==> src/rtl/ov7670_capture.sv <==
// rtl/ov7670_capture.sv - OV7670 RGB565 frame capture into a frame buffer write port
module ov7670_capture #(
    parameter int FRAME_W = 320,
    parameter int FRAME_H = 240,
    parameter int ADDR_W  = 17
) (
    input  logic              i_cap_pclk,
    input  logic              i_cap_rst,
    input  logic              i_cap_en,
    input  logic              i_cap_vsync,
    input  logic              i_cap_href,
    input  logic [7:0]        i_cap_data,
    output logic              o_cap_wr_en,
    output logic [ADDR_W-1:0] o_cap_wr_addr,
    output logic [15:0]       o_cap_wr_data,
    output logic              o_cap_busy,
    output logic              o_cap_frame_done,
    output logic              o_cap_err,
    output logic [7:0]        o_cap_frame_cnt
);

    // One spare address bit so the end-of-frame address is representable even
    // when the buffer exactly fills the address space.
    localparam logic [ADDR_W:0] PIX_END = (ADDR_W + 1)'(FRAME_W * FRAME_H);
    localparam logic [ADDR_W:0] ADDR_ONE = (ADDR_W + 1)'(1);
    localparam logic [15:0]     LINE_PIX = 16'(FRAME_W);
    localparam logic [15:0]     FRAME_LINES = 16'(FRAME_H);

    typedef enum logic [2:0] {
        IDLE,
        WAIT_VS,
        WAIT_START,
        CAPTURE,
        DONE
    } state_t;

    state_t state;
    state_t state_nxt;

    logic            vs_r;
    logic            hr_r;
    logic            hr_prev;
    logic [7:0]      d_r;
    logic            phase;
    logic [7:0]      pix_hi;
    logic [15:0]     pix;
    logic            pend;
    logic [ADDR_W:0] addr;
    logic [15:0]     line_pix;
    logic [15:0]     line_cnt;

    logic in_cap;
    logic enter_cap;
    logic frame_end;
    logic take;
    logic href_fall;

    assign in_cap    = (state == CAPTURE);
    assign enter_cap = (state == WAIT_START) && i_cap_en && !vs_r;
    // vsync has priority over href: a high vsync always ends the frame
    assign frame_end = in_cap && vs_r;
    assign take      = in_cap && !vs_r && hr_r;
    assign href_fall = in_cap && !vs_r && hr_prev && !hr_r;

    // Input stage: every decision below uses these registered copies
    always_ff @(posedge i_cap_pclk or posedge i_cap_rst) begin
        if (i_cap_rst) begin
            vs_r    <= 1'b0;
            hr_r    <= 1'b0;
            hr_prev <= 1'b0;
            d_r     <= 8'h00;
        end else begin
            vs_r    <= i_cap_vsync;
            hr_r    <= i_cap_href;
            hr_prev <= hr_r;
            d_r     <= i_cap_data;
        end
    end

    // State register
    always_ff @(posedge i_cap_pclk or posedge i_cap_rst) begin
        if (i_cap_rst) begin
            state <= IDLE;
        end else begin
            state <= state_nxt;
        end
    end

    // Next-state logic; enable only matters outside an active frame
    always_comb begin
        state_nxt = state;
        case (state)
            IDLE:       if (i_cap_en) state_nxt = WAIT_VS;
            WAIT_VS:    if (vs_r) state_nxt = WAIT_START;
            WAIT_START: begin
                if (!i_cap_en) state_nxt = IDLE;
                else if (!vs_r) state_nxt = CAPTURE;
            end
            CAPTURE:    if (vs_r) state_nxt = DONE;
            DONE:       state_nxt = i_cap_en ? WAIT_START : IDLE;
            default:    state_nxt = IDLE;
        endcase
    end

    // State-decoded outputs
    always_comb begin
        o_cap_busy       = (state == CAPTURE);
        o_cap_frame_done = (state == DONE);
    end

    // Pixel assembly, address generation, geometry checks and frame counter
    always_ff @(posedge i_cap_pclk or posedge i_cap_rst) begin
        if (i_cap_rst) begin
            phase           <= 1'b0;
            pix_hi          <= 8'h00;
            pix             <= 16'h0000;
            pend            <= 1'b0;
            addr            <= '0;
            line_pix        <= 16'h0000;
            line_cnt        <= 16'h0000;
            o_cap_wr_en     <= 1'b0;
            o_cap_wr_addr   <= '0;
            o_cap_wr_data   <= 16'h0000;
            o_cap_err       <= 1'b0;
            o_cap_frame_cnt <= 8'h00;
        end else begin
            o_cap_wr_en <= 1'b0;
            pend        <= 1'b0;
            if (enter_cap) begin
                addr     <= '0;
                line_pix <= 16'h0000;
                line_cnt <= 16'h0000;
                phase    <= 1'b0;
                o_cap_err <= 1'b0;
            end else begin
                if (take) begin
                    if (!phase) begin
                        pix_hi <= d_r;
                        phase  <= 1'b1;
                    end else begin
                        pix      <= {pix_hi, d_r};
                        pend     <= 1'b1;
                        phase    <= 1'b0;
                        line_pix <= line_pix + 16'd1;
                    end
                end
                // A dangling high byte at line end is simply dropped
                if (href_fall) begin
                    line_cnt <= line_cnt + 16'd1;
                    line_pix <= 16'h0000;
                    phase    <= 1'b0;
                    if ((line_pix != LINE_PIX) || phase) o_cap_err <= 1'b1;
                end
                // Address saturates at the frame size; excess pixels flag an error
                if (pend) begin
                    if (addr < PIX_END) begin
                        o_cap_wr_en   <= 1'b1;
                        o_cap_wr_addr <= addr[ADDR_W-1:0];
                        o_cap_wr_data <= pix;
                        addr          <= addr + ADDR_ONE;
                    end else begin
                        o_cap_err <= 1'b1;
                    end
                end
                if (frame_end && (line_cnt != FRAME_LINES)) o_cap_err <= 1'b1;
            end
            if (state == DONE) o_cap_frame_cnt <= o_cap_frame_cnt + 8'd1;
        end
    end

endmodule
==> config.mk <==
export PLATFORM = asap7
export DESIGN_NAME = ov7670_capture
export DESIGN_NICKNAME = d
export VERILOG_FILES = /design/src/rtl/ov7670_capture.sv
export SDC_FILE = /design/constraint.sdc
export NUM_CORES = 1
export LEC_CHECK = 0
export BUFFER_PORTS_ARGS = -buffer_cell BUFx2_ASAP7_75t_R
export CAP_MARGIN = 0
export CORE_MARGIN = 1.2
export CORE_UTILIZATION = 35
export CORNER = BC
export CTS_BUF_LIST = BUFx8_ASAP7_75t_R
export DETAILED_ROUTE_END_ITERATION = 16
export SLEW_MARGIN = 20
export SYNTH_ARGS = -nofsm -noshare
export SYNTH_HDL_FRONTEND = slang
export SYNTH_SLANG_ARGS = --single-unit
==> constraint.sdc <==
# times in ps, capacitances in fF
create_clock -name i_cap_pclk -period 330 [get_ports i_cap_pclk]
set_clock_uncertainty 20 [all_clocks]
set_input_delay 49.5 -clock i_cap_pclk [delete_from_list [all_inputs] [get_ports i_cap_pclk]]
set_output_delay 49.5 -clock i_cap_pclk [all_outputs]
set_load 0.5 [all_outputs]
==> flow_summary_export.csv, run 1 <==
group,metric,value,unit
status,status,"completed",
setup_path,critPathRequiredTime,344,ps
route,wl_m2,630,um
place,gp_routability_congestion,0.556,
synthesis,synth.cell_area,88.8,um2
setup_path,crit_path_start,"state[1]",
layout,syn_to_final_growth,20.3,%
floorplan,die_w,18.3,um
clocking,clkLatencyLatePin,49,ps
clocking,cts_root_buffer,"BUFx8",
grt,grt_pass1_wl,2520,um
synthesis,syn_avg_cell_area,0.165,um2
floorplan,io_pins,58,
place,place_hpwl,1070,um
route,via_count,5584,
synthesis,synth.yosys.warnings,1,
min_path,min-delay-start,"i_cap_data[1]",
min_path,min_path_cells,3,
clocking,cts_resized,0,
synthesis,synth_top_area_cell,"DFFASRHQNx1",
clocking,cts_setup_buffers,0,
power,powerDensity,17500,nW/um2
sta,post-route-min-period,283,ps
route,dr.pass1.iters,4,
synthesis,synth_compound_area_share,13.5,%
layout,n_fill_cell,1211,
setup_path,crit_path_max_fanout,15,
place,place_inst,823,
setup_path,critPathCaptureType,"register",
layout,antenna_cells,0,
synthesis,synth_area_leaders,"DFFASRHQNx1 57%, AOI21x1 7.7%, AND2x2 5.0%, AND3x1 4.9%, OAI21x1 3.3%",
sta,setup_tns,0,ps
min_path,hp-class,"primary input to register",
flow_run,max-cap-violations,0,
synthesis,ys.flop_type,"DFFASRHQNx1",
sta,maxSlewHeadroom,54.0,%
sta,slew_viol_final,0,
route,wl,1500,um
route,drc,0,
synthesis,synthAdderAreaFrac,0,%
grt,grt_pass1_vias,5156,
synthesis,async_reset_ff_share,100,%
sta,setup_viol,0,
sta,rsz0062_at_grt,"false",
clocking,cts.clk_slew.worst_paths,13,ps
setup_path,timing.rr.start,"state[1]",
setup_path,critical_path_class,"register to register",
clocking,cts_max_path_buffers,2,
route,wl_m4,93,um
floorplan,coreArea,249,um2
layout,nNetsFinal,759,
setup_path,reg2reg_slack,47,ps
floorplan,initial_core_util,35.7,%
clocking,clock_sinks,133,
clocking,cts_made_buffers,17,
route,wl_m3,738,um
synthesis,synth_comb_area_leader,"simple AND/OR/NAND/NOR gates",
synthesis,synth-seq-area-share,56.8,%
sta,worstMarginPinSlew,147,ps
power,ir_worst_vdd,5.72,mV
route,drt_iter0_drc,128,
floorplan,fp.dieArea,336,um2
floorplan,die_h,18.3,um
synthesis,ys_seq_elements,133,
synthesis,yosysUniqueCellTypes,29,
floorplan,rows,58,
synthesis,synth.top_cell.area_share,56.8,%
grt,grt_max_degree,61,
place,io_buffers,57,
route,antenna_left,0,
setup_path,crit_arrival,296,ps
synthesis,netlist_top_cells_count,"133 x DFFASRHQNx1, 59 x AOI21x1, 57 x INVx1",
synthesis,syn_inst,540,
layout,final_cells,875,
clocking,htree_levels,4,
setup_path,startpoint_type,"register",
grt,grt_util_all_layers,5.59,%
synthesis,yosysMostFrequentCell,"DFFASRHQNx1",
clocking,cts_tree,"built",
sta,fin_crit_sh,85.7,%
route,via_per_inst,6.38,
synthesis,synthSimpleGateAreaFrac,20.0,%
layout,drive_above_1_share,27.9,%
synthesis,synth-xor-area-share,4.15,%
power,p_leak,48.2,nW
sta,hold_viol_final,0,
grt,grt-ovfl-total,0,
sta,fmax,3540,MHz
setup_path,rr_worst_depth,5,
route,post_drt_wl_per_cell,1.71,um
final cells by class:
| cell class | instances | area (um2) | share of cell area, % |
|---|---|---|---|
| Sequential cell | 133 | 50.4 | 47.2 |
| Multi-Input combinational cell | 318 | 33.5 | 31.3 |
| Timing Repair Buffer | 85 | 6.49 | 6.07 |
| Tie cell | 133 | 5.82 | 5.44 |
| Tap cell | 116 | 3.38 | 3.17 |
| Clock buffer | 17 | 2.97 | 2.78 |
| Inverter | 58 | 2.58 | 2.42 |
| Clock inverter | 15 | 1.71 | 1.60 |
registers in the layout, indices dropped and copies added (netlist names), 3 cells and up:
signal	count
pix	16
o_cap_frame_cnt	8
d_r	8
o_cap_wr_addr	17
line_cnt	16
addr	18
line_pix	16
o_cap_wr_data	16
state	3
pix_hi	8
layer usage:
| layer | vias to the layer above | share of wire, % | track usage (%) |
|---|---|---|---|
| M1 | 2111 | - | - |
| M2 | 3192 | 42 | 13.3 |
| M3 | 239 | 49 | 10.8 |
| M4 | 42 | 6.2 | 1.89 |
| M5 | 0 | 2.5 | 1.59 |
| M6 | 0 | 0 | 0 |
| M7 | - | 0 | 0 |
power breakdown:
part           switching, mW  total [mW]  internal [mW]
Combinational          0.219       0.496          0.277
Clock                  0.263       0.522          0.259
Sequential             0.137       0.854          0.717
Total                  0.618        1.87           1.25
logic make-up (layout without fill, tap and decap cells):
| group | count (synthesis) | count (layout) |
|---|---|---|
| AO/OA/AOI/OAI | 102 | 102 |
| XOR/XNOR | 23 | 23 |
| flip-flops | 133 | 133 |
| buffers and inverters | 88 | 175 |
| other | 1 | 133 |
| AND/OR/NAND/NOR | 193 | 193 |
timing repair:
item,4_1_cts,5_1_grt
endpoints found under the hold margin,10,0
endpoints found under the setup margin,0,0
hold buffers,20,0
layout by cell type, fill, tap and decap left out, types with 3 or more instances in the layout:
master       instances
AND2x2              51
AND3x1              50
AND4x1               4
AND5x1               5
AO21x1               4
AOI21x1             59
BUFx2               77
BUFx3                5
BUFx6f               3
BUFx8               17
DFFASRHQNx1        133
INVx1               57
INVx3                4
INVx4                5
INVx5                3
NAND2x1             15
NOR2x1               5
OA211x2              8
OAI21x1             25
OR2x2                9
OR3x1               21
OR4x1               18
OR5x1               14
TIEHIx1            133
XNOR2x2              8
XOR2x2              15
critical path: stages, from the launching register on:
cell	delay (ps)
DFFASRHQNx1	64
OR2x2	27
OR4x1	57
OR4x1	51
XOR2x2	31
AND2x2	14
per-stage QoR:
stage	power (mW)	hold slack, ps	setup WS [ps]	utilization [%]	area (um2)
3_5_place_dp	1.36	19.1	53.8	40.5	101
4_1_cts	1.89	1.60	49.8	43.0	107
5_1_grt	1.94	0.350	41.1	43.0	107
3_3_place_gp	1.36	18.7	57.3	40.5	101
2_1_floorplan	1.23	17.3	12.7	-	94.6
6_report	1.87	2.22	47.3	43.0	107
worst paths after layout:
check                                    end
setup / recovery                 line_cnt[6]
min in group asynchronous       line_pix[11]
max in group asynchronous  o_cap_wr_addr[10]
hold reg to reg            o_cap_wr_data[14]
setup reg to reg                 line_cnt[6]
hold / removal                        d_r[1]
Power figures use the tool's default switching activity.
==> run 2: changes to the inputs <==
- HOLD_SLACK_MARGIN: unset -> 3.0
- MAX_ROUTING_LAYER: unset -> M5
==> run 2 against run 1 <==
Compared with the run above:
- hold slack improved by 0.79 ps
- routed wire length rose by 1.8%
- register-to-register slack is essentially flat
- clock power about the same
- sequential power about the same
- global-route usage is 1.7 points higher
- largest cell class unchanged
- highest routed layer unchanged
==> flow_summary_export.csv, run 2 (synthesis results as in run 1) <==
group,metric,value,unit
setup_path,critical_path_class,"register to register",
sta,layout_setup_ws,47.1,ps
clocking,cts_made_buffers,17,
sta,rsz0062_at_grt,"false",
clocking,cts.clk_slew.worst_paths,13,ps
route,antenna_left,0,
grt,grt-ovfl-total,0,
clocking,cts_tree,"built",
setup_path,worst_path_max_delay_cell,"DFFASRHQNx1",
route,wl_m2,640,um
min_path,hp-class,"primary input to async pin",
clocking,cts_max_path_buffers,2,
sta,post-route-min-period,283,ps
clocking,htree_levels,4,
sta,setup_viol,0,
grt,grt_pass1_vias,5292,
route,wl_m4,91,um
setup_path,crit_path_max_fanout,15,
clocking,clkLatencyLatePin,49,ps
floorplan,fp.dieArea,336,um2
clocking,cts_setup_buffers,0,
layout,nNetsFinal,771,
layout,top_register,"addr",
layout,largest_reg_flops,18,
layout,drive_above_1_share,29.1,%
floorplan,io_pins,58,
floorplan,coreArea,249,um2
route,wl_m3,748,um
layout,n_fill_cell,1226,
grt,grt_pass1_wl,2540,um
layout,antenna_cells,0,
layout,reg_top3,"addr: 18 flops, o_cap_wr_addr: 17 flops",
route,via_per_inst,6.29,
layout,final_util,43.3,%
route,drc,0,
place,gp_routability_congestion,0.623,
grt,grt_util_all_layers,7.34,%
sta,maxSlewHeadroom,49.5,%
sta,slew_viol_final,0,
route,wl,1530,um
clocking,holdBufCountCts,29,
flow_run,max-cap-violations,0,
setup_path,worstPathCellList,"OR2x2 -> OR4x1 -> OR4x1 -> XOR2x2 -> AND2x2",
layout,final_cell_mix,"133 x DFFASRHQNx1, 133 x TIEHIx1, 88 x BUFx2, 59 x AOI21x1, 57 x INVx1",
route,post_drt_wl_per_cell,1.72,um
sta,setup_tns,0,ps
sta,worstMarginPinSlew,162,ps
floorplan,die_w,18.3,um
setup_path,critPathCaptureType,"register",
setup_path,path_common_cell,"OR4x1",
route,dr.pass1.iters,4,
power,powerDensity,17400,nW/um2
place,place_hpwl,1080,um
route,via_count,5576,
setup_path,critPathRequiredTime,343,ps
place,pre_cts_ws,52.5,ps
sta,hold_viol_final,0,
route,drt_iter0_drc,132,
layout,syn_to_final_growth,21.0,%
floorplan,rows,58,
power,ir_worst_vdd,4.68,mV
sta,whs,3.02,ps
setup_path,startpoint_type,"register",
sta,fmax,3530,MHz
place,io_buffers,57,
grt,grt_max_degree,60,
status,status,"completed",
floorplan,die_h,18.3,um
setup_path,critPathMaxStageDelay,64,ps
clocking,cts_resized,0,
floorplan,initial_core_util,35.7,%
power,p_leak,48.7,nW
clocking,cts_root_buffer,"BUFx8",
sta,fin_crit_sh,85.7,%
setup_path,crit_arrival,296,ps
clocking,clock_sinks,133,
run 2: final cells by class:
cell class / instances / area (um2) / share of cell area (%)
Multi-Input combinational cell: 318 / 33.5 / 31.1
Tap cell: 116 / 3.38 / 3.15
Timing Repair Buffer: 97 / 7.38 / 6.86
Sequential cell: 133 / 50.4 / 46.9
Inverter: 58 / 2.58 / 2.40
Clock inverter: 15 / 1.50 / 1.40
Tie cell: 133 / 5.82 / 5.41
Clock buffer: 17 / 2.97 / 2.77
run 2: metal layers:
layer	GRT usage, %	up-vias	share of wire [%]
M1	-	2135	-
M2	13.1	3146	42
M3	11.1	249	49
M4	1.61	46	6.0
M5	1.84	0	3.0
M6	-	0	0
M7	-	-	0
run 2: critical path: cells and delay by family (launching register included):
kind	cells	cell delay (ps)
flip-flops	1	64
AND/OR/NAND/NOR	4	150
XOR/XNOR	1	31
run 2: through the flow:
stage,area [um2],std cells,total power [mW]
global route,108,887,1.95
global placement,101,824,1.36
CTS,107,885,1.89
detailed placement,101,824,1.37
finish,108,887,1.88
floorplan,94.6,672,1.23
run 2: power breakdown:
part	internal [mW]	switching (mW)
Clock	0.260	0.260
Combinational	0.279	0.219
Sequential	0.717	0.140
run 2: final timing paths:
| check | from | end | slack (ps) | depth (start not counted) |
|---|---|---|---|---|
| worst min register to register | pix[2] | o_cap_wr_data[2] | 18 | 1 |
| worst max-delay path | state[1] | line_cnt[6] | 47 | 5 |
| worst max register to register | state[1] | line_cnt[6] | 47 | 5 |
| min in group i_cap_pclk | i_cap_data[0] | d_r[0] | 13 | 4 |
| max in group asynchronous | i_cap_rst | addr[8] | 197 | 3 |
| worst min-delay path | i_cap_rst | d_r[3] | 3 | 2 |
